### src/rtl/ftb_pkg.sv
// Shared types and constants for the find-the-bomb game controller.
// State, direction and screen codes are fixed encodings seen by the OLED mux and debug logic.
package ftb_pkg;

    typedef enum logic [2:0] {
        S_IDLE  = 3'd0,
        S_START = 3'd1,
        S_PLAY  = 3'd2,
        S_WIN   = 3'd3,
        S_LOSE  = 3'd4
    } ftb_state_t;

    typedef enum logic [1:0] {
        DIR_UP    = 2'd0,
        DIR_DOWN  = 2'd1,
        DIR_LEFT  = 2'd2,
        DIR_RIGHT = 2'd3
    } ftb_dir_t;

    typedef enum logic [1:0] {
        SCR_MAZE  = 2'd0,
        SCR_START = 2'd1,
        SCR_WIN   = 2'd2,
        SCR_LOSE  = 2'd3
    } ftb_screen_t;

    localparam int         GRID      = 5;
    localparam logic [4:0] GOAL_CELL = 5'd24;

    function automatic ftb_screen_t screen_of(input ftb_state_t s);
        case (s)
            S_START: return SCR_START;
            S_WIN:   return SCR_WIN;
            S_LOSE:  return SCR_LOSE;
            default: return SCR_MAZE;
        endcase
    endfunction

endpackage

### src/rtl/ftb_game_ctrl_if.sv
// Signal bundle between the menu/button/audio side (master) and the game controller (slave).
// move_valid is a one-cycle request with no ready: the controller consumes it in the same cycle, acting only in play.
interface ftb_game_ctrl_if;

    logic       enable;
    logic       start;
    logic       move_valid;
    logic [1:0] move_dir;
    logic [2:0] game_state;
    logic [1:0] screen_sel;
    logic [4:0] position;
    logic [4:0] bomb;
    logic [4:0] moves_left;
    logic       bump;

    modport master (
        output enable, start, move_valid, move_dir,
        input  game_state, screen_sel, position, bomb, moves_left, bump
    );

    modport slave (
        input  enable, start, move_valid, move_dir,
        output game_state, screen_sel, position, bomb, moves_left, bump
    );

endinterface

### src/rtl/ftb_lfsr8.sv
// Free-running 8-bit maximal-length LFSR (x^8+x^6+x^5+x^4+1), seeded 8'hA5 on reset.
module ftb_lfsr8 (
    input  logic       clock,
    input  logic       rst_n,
    output logic [7:0] out
);

    logic [7:0] r_lfsr;
    logic       w_fb;

    assign w_fb = r_lfsr[7] ^ r_lfsr[5] ^ r_lfsr[4] ^ r_lfsr[3];

    always_ff @(posedge clock or negedge rst_n) begin
        if (!rst_n) r_lfsr <= 8'hA5;
        else        r_lfsr <= {r_lfsr[6:0], w_fb};
    end

    assign out = r_lfsr;

endmodule

### src/rtl/ftb_game_ctrl.sv
// Find-the-bomb game sequencer: start screen, play on a 5x5 maze, win/lose screens.
// Owns player position, bomb placement and the move budget; all outputs are registered.
module ftb_game_ctrl
    import ftb_pkg::*;
#(
    parameter int START_CYCLES = 200_000_000,
    parameter int END_CYCLES   = 50_000_000,
    parameter int MAX_MOVES    = 16
) (
    input  logic           clock,
    input  logic           rst_n,
    ftb_game_ctrl_if.slave game
);

    localparam logic [27:0] START_LAST = 28'(START_CYCLES - 1);
    localparam logic [27:0] END_LAST   = 28'(END_CYCLES - 1);
    localparam logic [4:0]  MAX_MV     = 5'(MAX_MOVES);

    ftb_state_t  r_state,      w_state_nxt;
    logic [27:0] r_timer,      w_timer_nxt;
    logic [4:0]  r_position,   w_position_nxt;
    logic [4:0]  r_bomb,       w_bomb_nxt;
    logic [4:0]  r_moves_left, w_moves_nxt;
    logic        r_bump,       w_bump_nxt;
    ftb_screen_t r_screen_sel;
    logic        r_start_q;

    logic [7:0]  w_lfsr;
    logic        w_start_rise;
    logic [2:0]  w_row;
    logic [2:0]  w_col;
    logic [4:0]  w_target;
    logic        w_legal;
    logic [4:0]  w_bomb_new;

    ftb_lfsr8 u_lfsr (
        .clock (clock),
        .rst_n (rst_n),
        .out   (w_lfsr)
    );

    assign w_start_rise = game.start & ~r_start_q;
    assign w_row        = 3'(r_position / 5'(GRID));
    assign w_col        = 3'(r_position % 5'(GRID));
    assign w_bomb_new   = 5'((w_lfsr % 8'd23) + 8'd1);

    always_comb begin
        w_target = r_position;
        w_legal  = 1'b0;
        case (ftb_dir_t'(game.move_dir))
            DIR_UP: begin
                w_legal  = (w_row != 3'd0);
                w_target = r_position - 5'(GRID);
            end
            DIR_DOWN: begin
                w_legal  = (w_row != 3'(GRID - 1));
                w_target = r_position + 5'(GRID);
            end
            DIR_LEFT: begin
                w_legal  = (w_col != 3'd0);
                w_target = r_position - 5'd1;
            end
            default: begin
                w_legal  = (w_col != 3'(GRID - 1));
                w_target = r_position + 5'd1;
            end
        endcase
    end

    always_comb begin
        w_state_nxt    = r_state;
        w_timer_nxt    = r_timer + 28'd1;
        w_position_nxt = r_position;
        w_bomb_nxt     = r_bomb;
        w_moves_nxt    = r_moves_left;
        w_bump_nxt     = 1'b0;
        case (r_state)
            S_IDLE: begin
                w_timer_nxt = '0;
                if (game.enable) w_state_nxt = S_START;
            end
            S_START: begin
                if (r_timer == START_LAST || w_start_rise) begin
                    w_state_nxt    = S_PLAY;
                    w_position_nxt = '0;
                    w_moves_nxt    = MAX_MV;
                    w_bomb_nxt     = w_bomb_new;
                end
            end
            S_PLAY: begin
                if (game.move_valid) begin
                    if (w_legal) begin
                        w_position_nxt = w_target;
                        w_moves_nxt    = r_moves_left - 5'd1;
                        // Bomb beats goal, goal beats an exhausted budget.
                        if (w_target == r_bomb)          w_state_nxt = S_LOSE;
                        else if (w_target == GOAL_CELL)  w_state_nxt = S_WIN;
                        else if (r_moves_left == 5'd1)   w_state_nxt = S_LOSE;
                    end else begin
                        w_bump_nxt = 1'b1;
                    end
                end
            end
            S_WIN, S_LOSE: begin
                if (r_timer == END_LAST) w_state_nxt = S_START;
            end
            default: w_state_nxt = S_IDLE;
        endcase

        if (!game.enable) begin
            w_state_nxt    = S_IDLE;
            w_position_nxt = '0;
            w_bomb_nxt     = '0;
            w_moves_nxt    = '0;
            w_bump_nxt     = 1'b0;
        end
        if (w_state_nxt != r_state) w_timer_nxt = '0;
    end

    always_ff @(posedge clock or negedge rst_n) begin
        if (!rst_n) begin
            r_state      <= S_IDLE;
            r_timer      <= '0;
            r_position   <= '0;
            r_bomb       <= '0;
            r_moves_left <= '0;
            r_bump       <= 1'b0;
            r_screen_sel <= SCR_MAZE;
            // A button already held at reset release must not count as a press.
            r_start_q    <= 1'b1;
        end else begin
            r_state      <= w_state_nxt;
            r_timer      <= w_timer_nxt;
            r_position   <= w_position_nxt;
            r_bomb       <= w_bomb_nxt;
            r_moves_left <= w_moves_nxt;
            r_bump       <= w_bump_nxt;
            r_screen_sel <= screen_of(w_state_nxt);
            r_start_q    <= game.start;
        end
    end

    assign game.game_state = r_state;
    assign game.screen_sel = r_screen_sel;
    assign game.position   = r_position;
    assign game.bomb       = r_bomb;
    assign game.moves_left = r_moves_left;
    assign game.bump       = r_bump;

endmodule
### src/flat_wrapper.sv
// flat-port wrapper written by rule: the top's interface ports become plain ports
module ftb_game_ctrl_flat import ftb_pkg::*;
#(
    parameter int START_CYCLES = 200_000_000,
    parameter int END_CYCLES   = 50_000_000,
    parameter int MAX_MOVES    = 16
)
  (clock, rst_n, game_enable, game_start, game_move_valid, game_move_dir, game_game_state, game_screen_sel, game_position, game_bomb, game_moves_left, game_bump);
  ftb_game_ctrl_if game_i ();
  input  logic clock;
  input  logic rst_n;
  input wire logic [$bits(game_i.enable)-1:0] game_enable;
  input wire logic [$bits(game_i.start)-1:0] game_start;
  input wire logic [$bits(game_i.move_valid)-1:0] game_move_valid;
  input wire logic [$bits(game_i.move_dir)-1:0] game_move_dir;
  output wire logic [$bits(game_i.game_state)-1:0] game_game_state;
  output wire logic [$bits(game_i.screen_sel)-1:0] game_screen_sel;
  output wire logic [$bits(game_i.position)-1:0] game_position;
  output wire logic [$bits(game_i.bomb)-1:0] game_bomb;
  output wire logic [$bits(game_i.moves_left)-1:0] game_moves_left;
  output wire logic [$bits(game_i.bump)-1:0] game_bump;
  assign game_i.enable = game_enable;
  assign game_i.start = game_start;
  assign game_i.move_valid = game_move_valid;
  assign game_i.move_dir = game_move_dir;
  assign game_game_state = game_i.game_state;
  assign game_screen_sel = game_i.screen_sel;
  assign game_position = game_i.position;
  assign game_bomb = game_i.bomb;
  assign game_moves_left = game_i.moves_left;
  assign game_bump = game_i.bump;
  ftb_game_ctrl #(.START_CYCLES(START_CYCLES), .END_CYCLES(END_CYCLES), .MAX_MOVES(MAX_MOVES)) u_core (.clock(clock), .rst_n(rst_n), .game(game_i));
endmodule
### config.mk
export PLATFORM = asap7
export DESIGN_NAME = ftb_game_ctrl_flat
export DESIGN_NICKNAME = d
export VERILOG_FILES = /design/src/rtl/ftb_pkg.sv /design/src/rtl/ftb_game_ctrl_if.sv /design/src/rtl/ftb_lfsr8.sv /design/src/rtl/ftb_game_ctrl.sv /design/src/flat_wrapper.sv
export SDC_FILE = /design/constraint.sdc
export NUM_CORES = 1
export LEC_CHECK = 0
export ABC_CLOCK_PERIOD_IN_PS = 610
export BUFFER_PORTS_ARGS = -buffer_cell BUFx4_ASAP7_75t_R
export CORE_MARGIN = 0.75
export CORE_UTILIZATION = 59
export CORNER = BC
export DETAILED_ROUTE_END_ITERATION = 10
export PLACE_DENSITY = 0.89
export SLEW_MARGIN = 20
export SYNTH_ARGS = -nofsm -noshare
export SYNTH_HDL_FRONTEND = slang
export SYNTH_HIERARCHICAL = 1
export SYNTH_MINIMUM_KEEP_SIZE = 0
export SYNTH_SLANG_ARGS = --single-unit
### constraint.sdc
# times in ps, capacitances in fF
create_clock -name clock -period 610 [get_ports clock]
set_input_delay 122 -clock clock [delete_from_list [all_inputs] [get_ports clock]]
set_output_delay 122 -clock clock [all_outputs]
set_load 3 [all_outputs]
==> results.txt, run 1 <==
The flow ran to the end, and the final reports show no timing, DRC or antenna violations. After layout, the worst setup slack is 111.9 ps. The transition time of the tightest slew-check pin came out at 142.9 ps. The final estimated routing congestion in global placement came out at 0.5532. STA classifies the critical path endpoint as a register. The insertion delay to the later sink of the worst-skew pair came out at 48 ps. Dividing the synthesized area by the synthesized cell count gives 0.1348 um^2. The share of Yosys cell area claimed by the top area cell type is 0.3759. Clock-pin slew was measured on the worst setup and hold paths at 24 ps. The ratio of routed vias to standard cells is 7.034. The worst endpoint data arrival time is 531 ps. The floorplan die width came out at 11.46 um. In this run the clock root is driven by a BUFx2_ASAP7_75t_R.

The maximum operating frequency is 2008 MHz. The number of hold-repair buffers added at the cts stage came out at 0. The first-pass iteration count of the detailed router is 4. The worst-case clock skew came out at 5.494 ps.

The quantity of I/O buffers inserted on ports came out at 27. The worst-case headroom to the max-slew limit is 0.5533. The wire length of the first global-routing pass came out at 1.706 mm. The floorplan step defined a die boundary enclosing 131.3 um^2. The number of nets in the layout is 517. The detailed router's first-iteration violation count is 117. The type of the tightest min-delay check is register to register. The final routed DRC violation total is 0. The CTS tree is built. The total count of max-transition violations in the final report came out at 0. The sequential cell area fraction in the yosys report came out at 0.3759. By area the synthesized netlist is led by DFFASRHQNx1_ASAP7_75t_R (38%), AND3x1_ASAP7_75t_R (6.6%), NAND2x1_ASAP7_75t_R (6.6%). Detailed placement ended at an HPWL of 744.7 um. No sink is reached through more buffers than the 2 on the longest clock path. The via count of the first global-routing pass came out at 3786.

Fill cells in the final layout number 477. Entering global routing, the biggest net connects 59 pins. Pin placement for this block handled 28 I/O pins.

The starting density of the core came out at 0.6057. The switching share of power is 0.4170. The final route contains 4108 vias. The non-filler instance count after layout is 584. The area of the multi-input gates came out at 32.44 um^2. For this design the ratio of total power to cell area is 3384 nW/um^2. The register area came out at 21.99 um^2. The power spent charging and discharging nets came out at 0.00009279 W.

The maximum VDD drop came out at 1.605 mV. In this run the cell area of the synthesized design comes to 58.50 um^2. The share of total power dissipated in the clock network is 0.410. The count of cells resized by post-cts repair came out at 0. For this run, the leading register cell type out of synthesis is DFFASRHQNx1_ASAP7_75t_R.

Of the total power, combinational logic draws 0.193. The height of the die is 11.46 um. The initialized floorplan defines 36 standard-cell rows. The total overflow reported by the global router came out at 0. In this run the critical register-to-register path is launched from u_core/game.position[0]. Setup repair after global routing left no endpoint under its margin. The async set-or-reset flop fraction in the synthesized netlist came out at 1.000. The placement-stage cell area came out at 64.27 um^2. The internal power component is 0.0001297 W.

In the global route stage, overall resource usage came out at 0.09642. Including well taps, the total number of placed cells is 568. The final critical-path share of the clock period came out at 0.8166. The synthesized design spends more area on one cell type than any other, namely DFFASRHQNx1_ASAP7_75t_R.

For this design the static power due to leakage is 36.37 nW. The placeable core region came out at 96.58 um^2. The number of CTS-inserted buffers is 9.

Following the worst setup path forward leads to its endpoint at u_core/r_timer[12]. Summing all non-filler instances in the final layout gives an area of 65.76 um^2. The number of nets with antenna violations after detailed routing is 0.

The total of flip-flops plus latches after synthesis is 58. The H-tree generated during clock tree synthesis spans 3 levels. The count of inserted antenna diode cells came out at 0.

The number of clock sinks came out at 58. Of the cells placed in the final design, the portion with a size suffix greater than 1 is 0.2656. The most common cell in the synthesized netlist is DFFASRHQNx1_ASAP7_75t_R.

Of the total power, registers draw 0.396. The endpoint of the worst register-to-register path is u_core/r_timer[12]. The number of failing hold endpoints at the final stage was 0. The total of endpoints with negative setup slack in the final report is 0. The critical path start-end classification is primary input to register. The detailed-route wire length is 1.004 mm. The number of buffers inserted to repair setup after CTS is 0. The most critical setup path has its startpoint at game_move_dir[0].

The number of warnings printed during yosys synthesis is 34. Sorting the synthesized cells by how often they occur yields DFFASRHQNx1_ASAP7_75t_R (58), INVx1_ASAP7_75t_R (54), AND3x1_ASAP7_75t_R (44), NAND2x1_ASAP7_75t_R (44), AO21x1_ASAP7_75t_R (24). The clock period minus worst slack is 498.1 ps.

The logic depth of the worst register-to-register path came out at 17. The count of mapped cells out of synthesis came out at 434. After detailed routing, the average wire length per cell comes to 1.719 um. The worst slack after detailed placement came out at 71.19 ps.

The maximum fanout along the worst path is 28. The setup TNS after final layout came out at 0 ps. The data required time of the worst path came out at 643 ps. STA classifies the critical path startpoint as a primary input. After synthesis, the netlist uses 43 different library cells. The layout-stage area growth over the synthesis result is 12.41%. The max-capacitance violation count came out at 0. The worst-case register-to-register setup slack came out at 114 ps.
-- layout by cell type, fill, tap and decap left out, drive strengths merged, types with 2 or more instances in the layout --
cell	netlist	routed
INV	54	60
DFFASRHQN	58	58
TIEHI	2	58
AND3	44	44
NAND2	44	44
BUF	22	37
AO21	24	24
OR3	23	23
AND2	17	17
XNOR2	16	16
OR2	15	15
OA21	12	12
OAI21	11	11
OA211	11	11
XOR2	11	11
AOI21	10	10
OR5	8	8
NOR2	8	8
AND4	6	6
AO32	6	6
AO221	5	5
OR4	5	5
AND5	3	3
FA	3	3
AOI211	2	2
NAND3	2	2
AOI221	2	2
MAJ	2	2
-- power by group through the flow --
| stage | logic, W | clock network, W | registers [W] |
|---|---|---|---|
| finish | 0.0000431 | 0.0000912 | 0.0000882 |
| floorplan | 0.0000352 | 0 | 0.0000890 |
| global route | 0.0000452 | 0.0000957 | 0.0000885 |
| global placement | 0.0000421 | 0 | 0.0000908 |
| CTS | 0.0000428 | 0.0000912 | 0.0000881 |
| detailed placement | 0.0000427 | 0 | 0.0000909 |
-- registers in the layout, summed over array words and instances, names as in the netlist --
| name | cells |
|---|---|
| u_core/r_start_q | 1 |
| u_core/game.screen_sel | 2 |
| u_core/u_lfsr/out | 8 |
| u_core/game.moves_left | 5 |
| u_core/game.bomb | 5 |
| u_core/game.game_state | 3 |
| u_core/game.bump | 1 |
| u_core/r_timer | 28 |
| u_core/game.position | 5 |
-- through the flow --
| stage | hold slack [ps] | power (W) | utilization |
|---|---|---|---|
| after floorplan | 32.38 | 0.0001242 | - |
| after global placement | 41.92 | 0.0001329 | 0.6655 |
| after detailed placement | 42.79 | 0.0001337 | 0.6655 |
| after CTS | 40.89 | 0.0002222 | 0.6809 |
| after global routing | 42.83 | 0.0002293 | 0.6809 |
| final | 40.47 | 0.0002225 | 0.6809 |
-- final cells by class --
cell class,count,share of cell area
clock buffer,9,0.009978
clock inverter,7,0.01264
inverter,54,0.03592
multi-input combinational,298,0.4933
sequential,58,0.3344
tap,72,0.03193
tie,58,0.03858
timing repair buffer,28,0.04324
-- worst min-delay path by stage --
stage | to | depth (start not counted) | slack (ps) | start
6_report | u_core/u_lfsr/out[1] | 1 | 40 | u_core/u_lfsr/out[0]
5_1_grt | u_core/u_lfsr/out[1] | 1 | 43 | u_core/u_lfsr/out[0]
4_1_cts | u_core/u_lfsr/out[1] | 1 | 41 | u_core/u_lfsr/out[0]
3_5_place_dp | u_core/u_lfsr/out[1] | 1 | 43 | u_core/u_lfsr/out[0]
3_3_place_gp | u_core/u_lfsr/out[1] | 1 | 42 | u_core/u_lfsr/out[0]
2_1_floorplan | u_core/u_lfsr/out[2] | 1 | 32 | u_core/u_lfsr/out[1]
-- metal layers --
| metal | up-vias | routed length, um | global-route usage |
|---|---|---|---|
| M3 | 240 | 550 | 0.2082 |
| M2 | 2275 | 349 | 0.2131 |
| M6 | 0 | 0 | 0 |
| M5 | 0 | 18 | 0.02495 |
| M4 | 27 | 85 | 0.02226 |
| M1 | 1566 | - | - |
| M7 | - | 0 | 0 |
-- logic make-up (layout without fill, tap and decap cells) --
| family | count (synthesis) | count (layout) | synth area share |
|---|---|---|---|
| compound gates | 90 | 90 | 0.1795 |
| other cells | 2 | 58 | 0.001496 |
| buf+inv | 76 | 98 | 0.06805 |
| flops | 58 | 58 | 0.3759 |
| fa+ha+maj | 5 | 5 | 0.01496 |
| xor+xnor | 27 | 27 | 0.07502 |
| simple gates | 176 | 176 | 0.2851 |
-- worst max-delay path, cell delays in order --
cell	delay, ps
BUFx4_ASAP7_75t_R	21
INVx1_ASAP7_75t_R	14
FAx1_ASAP7_75t_R	18
INVx1_ASAP7_75t_R	14
FAx1_ASAP7_75t_R	24
FAx1_ASAP7_75t_R	22
XOR2x2_ASAP7_75t_R	32
XNOR2x2_ASAP7_75t_R	25
OR5x1_ASAP7_75t_R	37
AND2x2_ASAP7_75t_R	19
OA21x2_ASAP7_75t_R	13
AO221x1_ASAP7_75t_R	23
AOI21x1_ASAP7_75t_R	13
NOR2x1_ASAP7_75t_R	22
XNOR2x2_ASAP7_75t_R	27
AND4x1_ASAP7_75t_R	20
BUFx3_ASAP7_75t_R	29
AND3x1_ASAP7_75t_R	25
No activity file was read; power rests on OpenSTA's default activity.
==> run 2: changes to the inputs <==
--- a/config.mk
+++ b/config.mk
@@ -5,7 +5,7 @@
 export SDC_FILE = /design/constraint.sdc
 export NUM_CORES = 1
 export LEC_CHECK = 0
-export ABC_CLOCK_PERIOD_IN_PS = 610
+export ABC_CLOCK_PERIOD_IN_PS = 490
 export BUFFER_PORTS_ARGS = -buffer_cell BUFx4_ASAP7_75t_R
 export CORE_MARGIN = 0.75
 export CORE_UTILIZATION = 59
==> constraint.sdc (replaced) <==
# times in ps, capacitances in fF
create_clock -name clock -period 490 [get_ports clock]
set_input_delay 98 -clock clock [delete_from_list [all_inputs] [get_ports clock]]
set_output_delay 98 -clock clock [all_outputs]
set_load 3 [all_outputs]
==> run 2 against run 1 <==
Effect of this change:
- highest routed layer unchanged
- worst setup slack lost 79 ps
- cell count grew 0.51%
- largest cell class unchanged
- critical path depth shrank 1
- critical path type is now register to register
==> results.txt, run 2 (synthesis gave the netlist of run 1 again) <==
Result of the run: complete, no violations (unchanged). For this run, the top clock speed supported by timing is 2185 MHz. The total of endpoints with negative setup slack in the final report was 0 (unchanged). The number of clock sinks is 58 (unchanged). The top-level I/O count came out at 28 (unchanged). The detailed placement HPWL is 745.3 um (was 744.7 um). The final critical-path share of the clock period is 0.9339. The routed wirelength normalized by instance count came out at 1.668 um (was 1.719 um). The quantity of I/O buffers inserted on ports came out at 27 (unchanged). Setup repair after global routing missed its margin: no (unchanged).

The total count of max-transition violations in the final report came out at 0 (unchanged). The number of failing hold endpoints at the final stage was 0 (unchanged). The number of buffers inserted to repair setup after CTS came to 0 (unchanged). The CTS tree is built (unchanged). The detailed-route wire length was 979 um (was 1.004 mm). The number of nets in the layout is 520 (was 517). The largest stage delay on the critical path was 62 ps (was 37 ps). The worst endpoint data arrival time is 489 ps (was 531 ps). The largest buffer count on any clock path is 2 (unchanged). The starting density of the core came out at 0.6057 (unchanged). The power per unit of standard cell area was 4198 nW/um^2 (was 3384 nW/um^2). The number of hold-repair buffers added at the cts stage came out at 0 (unchanged). The floorplan die width is 11.46 um (unchanged). The via count of the first global-routing pass came out at 3859 (was 3786). The most frequent cell on the critical path is FAx1_ASAP7_75t_R (unchanged).

The total via count in the routed design came out at 4115 (was 4108). Series of cell instances along the critical path: INVx1 > FAx1 > INVx1 > FAx1 > FAx1 > XOR2x2 > XNOR2x2 > OR5x1 > AND2x2 > OA21x2 > AO221x1 > AOI21x1 > NOR2x2 > XNOR2x2 > AND4x1 > BUFx6f > AND3x1 (was BUFx4 > INVx1 > FAx1 > INVx1 > FAx1 > FAx1 > XOR2x2 > XNOR2x2 > OR5x1 > AND2x2 > OA21x2 > AO221x1 > AOI21x1 > NOR2x1 > XNOR2x2 > AND4x1 > BUFx3 > AND3x1). The height of the die came to 11.46 um (unchanged).

The M2 wire length is 353 um (was 349 um). The ratio of routed vias to standard cells was 7.010 (was 7.034). The data required time of the worst path came out at 522 ps (was 643 ps). The deepest level of the CTS H-tree came to 3 (unchanged).

The overall die area is 131.3 um^2 (unchanged). The placeable core region is 96.58 um^2 (unchanged). The worst-case clock skew came out at 6.453 ps (was 5.494 ps).

The layout-stage area growth over the synthesis result came out at 13.11% (was 12.41%). The type of the tightest min-delay check was register to register (unchanged). The logic depth of the worst register-to-register path came to 17 (unchanged). The setup TNS after final layout came out at 0 ps (unchanged). The highest metal layer with signal wires is M5 (unchanged). The wire length of the first global-routing pass was 1.698 mm (was 1.706 mm). The maximum fanout along the worst path came to 28 (unchanged).

The clock input transition at the sequential cells of the worst setup and hold paths is 25 ps (was 24 ps). The count of inserted antenna diode cells was 0 (unchanged). The maximum number of pins on one net before global-route repair was 59 (unchanged). The standard-cell row count is 36 (unchanged).

The timing startpoint of the critical path is u_core/game.position[1] (was game_move_dir[0]). The launch instance of the worst register-to-register path is u_core/game.position[1] (was u_core/game.position[0]). The global-route usage over all layers is 0.09381 (was 0.09642). The number of CTS-inserted buffers was 9 (unchanged). The count of cells resized by post-cts repair came out at 0 (unchanged). The category of the worst setup path launch point is a register (was primary input). The max-capacitance violation count is 0 (unchanged). The static leakage is 36.83 nW (was 36.37 nW). The clock root buffer was BUFx2_ASAP7_75t_R (unchanged). The total overflow reported by the global router is 0 (unchanged). The first-pass iteration count of the detailed router came out at 5 (was 4). The share of layout cells above drive strength 1 is 0.2738 (was 0.2656). The largest register by flop count is u_core/r_timer (unchanged).

The final routed DRC violation total is 0 (unchanged). The worst-case headroom to the max-slew limit is 0.6539 (was 0.5533). The number of nets with antenna violations after detailed routing was 0 (unchanged). The transition time of the tightest slew-check pin is 110.8 ps (was 142.9 ps). The kind of capture point of the worst setup path is a register (unchanged). The insertion delay to the later sink of the worst-skew pair came out at 48 ps (about the same). The detailed router's first-iteration violation count is 193 (was 117). The routed wire length on M3 came out at 531 um (was 550 um). The critical path start-end classification was register to register (was primary input to register). The endpoint with the worst hold slack was u_core/u_lfsr/out[1] (unchanged).

The worst-case register-to-register setup slack is 32 ps (was 114 ps). The launch point of the worst hold path was u_core/u_lfsr/out[0] (unchanged). The maximum VDD drop was 2.700 mV (was 1.605 mV).

The routed wire length on M4 was 82 um (was 85 um). The worst-path cell with the longest stage delay is DFFASRHQNx1_ASAP7_75t_R (was OR5x1_ASAP7_75t_R). The overall power consumption is 0.0002778 W (was 0.0002225 W). The final estimated routing congestion in global placement came out at 0.5629 (was 0.5532).

The endpoint of the worst register-to-register path is u_core/r_timer[21] (was u_core/r_timer[12]). The worst path needs 457.6 ps of the cycle, external delays included. The number of flip-flops under the largest register name is 28 (unchanged). Top library cells by usage in the layout, fill and taps aside: DFFASRHQNx1_ASAP7_75t_R (58), TIEHIx1_ASAP7_75t_R (58), INVx1_ASAP7_75t_R (53) (was DFFASRHQNx1_ASAP7_75t_R (58), TIEHIx1_ASAP7_75t_R (58), INVx1_ASAP7_75t_R (54)). The cell depth of the worst hold path came to 1 (unchanged).
run 2: through the flow:
| step | cell area (um^2) | setup slack (ps) | std cells | util | hold slack [ps] |
|---|---|---|---|---|---|
| 6_report | 66.16 | 32.41 | 587 | 0.6851 | 37.89 |
| 3_3_place_gp | 64.66 | 12.39 | 571 | 0.6695 | 42.02 |
| 5_1_grt | 66.16 | 17.76 | 587 | 0.6851 | 41.43 |
| 2_1_floorplan | 61.05 | 0.04108 | 490 | - | 32.38 |
| 4_1_cts | 66.16 | 40.42 | 587 | 0.6851 | 38.63 |
| 3_5_place_dp | 64.66 | 10.29 | 571 | 0.6695 | 42.47 |
run 2: cell type report:
class	count	area, um^2
multi-input cells	298	32.50
fillers	479	30.41
well taps	72	2.100
inverters	54	2.377
tie cells	58	2.537
repair buffers	31	3.164
clock inverters	7	0.8456
clock buffers	9	0.6561
flip-flops and latches	58	21.99
run 2: critical path: cells and delay by family, from the launching register on:
kind | cells | cell delay, ps
simple gates | 5 | 112
flops | 1 | 62
compound gates | 3 | 51
buf+inv | 3 | 65
fa+ha+maj | 3 | 64
xor+xnor | 3 | 79
run 2: per-layer routing:
layer	vias up	GRT usage
M3	236	0.2059
M2	2285	0.2083
M7	-	0
M1	1573	-
M6	0	0
M4	21	0.02286
M5	0	0.01747
run 2: power breakdown:
part | switching [W] | leakage (nW) | internal (W)
logic | 0.0000317 | 30.1 | 0.0000234
clock network | 0.0000780 | 0.877 | 0.0000350
registers | 0.00000505 | 5.84 | 0.000105
total | 0.000115 | 36.8 | 0.000163
run 2: how the worst max path moves through the flow:
stage,to,slack (ps),cells past startpoint
floorplan,u_core/r_timer[13],0.04,19
global placement,u_core/r_timer[18],12,18
detailed placement,u_core/r_timer[19],10,18
CTS,u_core/r_timer[15],40,17
global route,u_core/r_timer[25],18,17
finish,u_core/r_timer[21],32,17
==> run 3: changes to the inputs <==
--- a/config.mk
+++ b/config.mk
@@ -5,9 +5,8 @@
 export SDC_FILE = /design/constraint.sdc
 export NUM_CORES = 1
 export LEC_CHECK = 0
-export ABC_CLOCK_PERIOD_IN_PS = 490
 export BUFFER_PORTS_ARGS = -buffer_cell BUFx4_ASAP7_75t_R
-export CORE_MARGIN = 0.75
+export CORE_ASPECT_RATIO = 1.1
 export CORE_UTILIZATION = 59
 export CORNER = BC
 export DETAILED_ROUTE_END_ITERATION = 10
==> run 3 against run 2 <==
Effect of this change:
- die area rose by 8.9%
- register-to-register slack barely moved
- fmax barely moved
- non-clock buffer count rose by 2
- cell count rose by 1.0%
- clock skew fell by 1.7 ps
- core utilization rose by 0.12 points
- routed wire length fell by 0.92%
- sequential power barely moved
- critical path type unchanged
- largest cell class unchanged
- highest routed layer unchanged
==> results.txt, run 3 (synthesis gave the netlist of run 1 again) <==
The maximum VDD drop came out at 2.257 mV (was 2.700 mV). The worst-case clock skew came out at 4.784 ps (was 6.453 ps). The count of cells resized by post-cts repair came out at 0 (unchanged).

The number of nets with antenna violations after detailed routing is 0 (unchanged). The maximum fanout along the worst path is 14 (was 28). The final estimated routing congestion in global placement came out at 0.5648 (was 0.5629). The largest register by flop count is u_core/r_timer (unchanged).

Top library cells by usage in the layout, fill and taps aside: DFFASRHQNx1_ASAP7_75t_R (58), TIEHIx1_ASAP7_75t_R (58), INVx1_ASAP7_75t_R (53) (unchanged). The final critical-path share of the clock period came out at 0.9338 (was 0.9339). The setup TNS after final layout is 0 ps (unchanged). The count of inserted antenna diode cells is 0 (unchanged). The worst endpoint data arrival time was 491 ps (was 489 ps). The routed wirelength normalized by instance count came to 1.636 um (was 1.668 um). The wire length of the first global-routing pass is 1.671 mm (was 1.698 mm). The share of layout cells above drive strength 1 is 0.2766 (was 0.2738). The placeable core region is 96.96 um^2 (was 96.58 um^2). The maximum operating frequency came out at 2186 MHz (was 2185 MHz). The max-capacitance violation count came out at 0 (unchanged). The insertion delay to the later sink of the worst-skew pair is 46 ps (was 48 ps). The total overflow reported by the global router is 0 (unchanged). The transition time of the tightest slew-check pin was 117.4 ps (was 110.8 ps). The final routed DRC violation total was 0 (unchanged). The logic depth of the worst register-to-register path is 17 (unchanged). The kind of capture point of the worst setup path is a register (unchanged).

The detailed-route wire length came out at 970 um (was 979 um). The CTS tree is built (unchanged). The number of buffers inserted to repair setup after CTS is 0 (unchanged).

The detailed placement HPWL is 744 um (was 745.3 um). The ratio of routed vias to standard cells is 6.987 (was 7.010). The type of the tightest min-delay check is register to register (unchanged). The largest buffer count on any clock path is 2 (unchanged).

The category of the worst setup path launch point is a register (unchanged). The data required time of the worst path came out at 523 ps (was 522 ps). Setup repair after global routing missed its margin: no (unchanged). The number of nets in the layout came out at 522 (was 520). Result of the run: complete, no violations (unchanged). The quantity of I/O buffers inserted on ports is 27 (unchanged).

The height of the die came out at 12.44 um (was 11.46 um). The detailed router's first-iteration violation count is 162 (was 193). The worst-case headroom to the max-slew limit was 0.6332 (was 0.6539). The cell depth of the worst hold path came to 1 (unchanged). The total count of max-transition violations in the final report came to 0 (unchanged).

The clock input transition at the sequential cells of the worst setup and hold paths came out at 25 ps (about the same). The global-route usage over all layers came out at 0.08663 (was 0.09381). The number of clock sinks came out at 58 (unchanged). The first-pass iteration count of the detailed router is 4 (was 5).

The via count of the first global-routing pass was 3695 (was 3859). The number of flip-flops under the largest register name is 28 (unchanged). The layout-stage area growth over the synthesis result came out at 13.76% (was 13.11%). The number of hold-repair buffers added at the cts stage came to 0 (unchanged).

The maximum number of pins on one net before global-route repair is 59 (unchanged). The number of CTS-inserted buffers came to 9 (unchanged). The number of failing hold endpoints at the final stage is 0 (unchanged).

The floorplan die width is 11.49 um (was 11.46 um). The layout filler cell count came out at 474 (was 479). The overall die area was 143.0 um^2 (was 131.3 um^2). The top-level I/O count is 28 (unchanged).

The critical path start-end classification is register to register (unchanged). The deepest level of the CTS H-tree is 3 (unchanged). The clock period minus worst slack came out at 457.5 ps (was 457.6 ps). The power per unit of standard cell area came out at 4502 nW/um^2 (was 4198 nW/um^2). The final cell utilization of the core was 0.6863 (was 0.6851). The total of endpoints with negative setup slack in the final report came out at 0 (unchanged). The total via count in the routed design is 4143 (was 4115).

The static leakage is 37.38 nW (was 36.83 nW). The clock root buffer was BUFx2_ASAP7_75t_R (unchanged). The starting density of the core came out at 0.6033 (was 0.6057). The standard-cell row count is 38 (was 36).
==> run 3: cell count changes in the layout (fill, tap and decap cells not counted) <==
cell,previous run,this run
INVx3_ASAP7_75t_R,3,0
BUFx12_ASAP7_75t_R,0,2
BUFx3_ASAP7_75t_R,3,5
BUFx2_ASAP7_75t_R,9,10
CKINVDCx5p33_ASAP7_75t_R,1,0
INVx4_ASAP7_75t_R,0,1
==> run 3: path summary, 6_finish.rpt <==
check / start / endpoint / slack [ps]
setup / recovery: u_core/game.position[1] / u_core/r_timer[18] / 32
hold / removal: u_core/u_lfsr/out[0] / u_core/u_lfsr/out[1] / 41
setup reg to reg: u_core/game.position[1] / u_core/r_timer[18] / 32
hold reg to reg: u_core/u_lfsr/out[0] / u_core/u_lfsr/out[1] / 41
max in group asynchronous: rst_n / u_core/u_lfsr/out[5] / 362
min in group asynchronous: rst_n / u_core/game.position[2] / 63
==> run 3: through the flow <==
stage,std cells,setup slack [ps],area [um^2],hold slack [ps],total power [W]
2_1_floorplan,490,0.04108,61.05,32.38,0.0001553
3_3_place_gp,577,10.76,64.95,42.44,0.0001681
3_5_place_dp,577,6.333,64.95,42.40,0.0001688
4_1_cts,593,36.61,66.54,41.64,0.0003004
5_1_grt,593,19.63,66.54,43.21,0.0003083
6_report,593,32.46,66.54,41.35,0.0002996
==> run 3: final cells by class <==
class | instances | area, um^2 | share of cell area
Timing Repair Buffer | 33 | 3.339 | 0.05018
Tap cell | 76 | 2.216 | 0.03330
Clock inverter | 4 | 0.3937 | 0.005916
Multi-Input combinational cell | 298 | 32.50 | 0.4884
Inverter | 54 | 2.377 | 0.03571
Sequential cell | 58 | 21.99 | 0.3304
Clock buffer | 12 | 1.196 | 0.01797
Tie cell | 58 | 2.537 | 0.03812
==> run 3: layer usage <==
| metal | global-route usage | routed length [um] |
|---|---|---|
| M2 | 0.2025 | 345 |
| M3 | 0.1804 | 507 |
| M4 | 0.01913 | 100 |
| M7 | 0 | 0 |
| M6 | 0 | 0 |
| M5 | 0.02104 | 16 |
==> run 3: worst max-delay path: stages (launching register included) <==
cell,delay (ps)
DFFASRHQNx1_ASAP7_75t_R,62
INVx1_ASAP7_75t_R,30
FAx1_ASAP7_75t_R,20
INVx1_ASAP7_75t_R,16
FAx1_ASAP7_75t_R,22
FAx1_ASAP7_75t_R,21
XOR2x2_ASAP7_75t_R,32
XNOR2x2_ASAP7_75t_R,25
OR5x1_ASAP7_75t_R,37
AND2x2_ASAP7_75t_R,19
OA21x2_ASAP7_75t_R,13
AO221x1_ASAP7_75t_R,23
AOI21x1_ASAP7_75t_R,16
NOR2x2_ASAP7_75t_R,12
XNOR2x2_ASAP7_75t_R,22
AND4x1_ASAP7_75t_R,25
BUFx3_ASAP7_75t_R,24
AND3x1_ASAP7_75t_R,21
==> run 3: power by group <==
part	total, W	leakage [nW]	internal [W]	switching [W]
Clock	0.000134	1.20	0.0000607	0.0000731
Combinational	0.0000564	30.3	0.0000241	0.0000322
Sequential	0.000109	5.84	0.000105	0.00000480
Total	0.000300	37.4	0.000189	0.000110
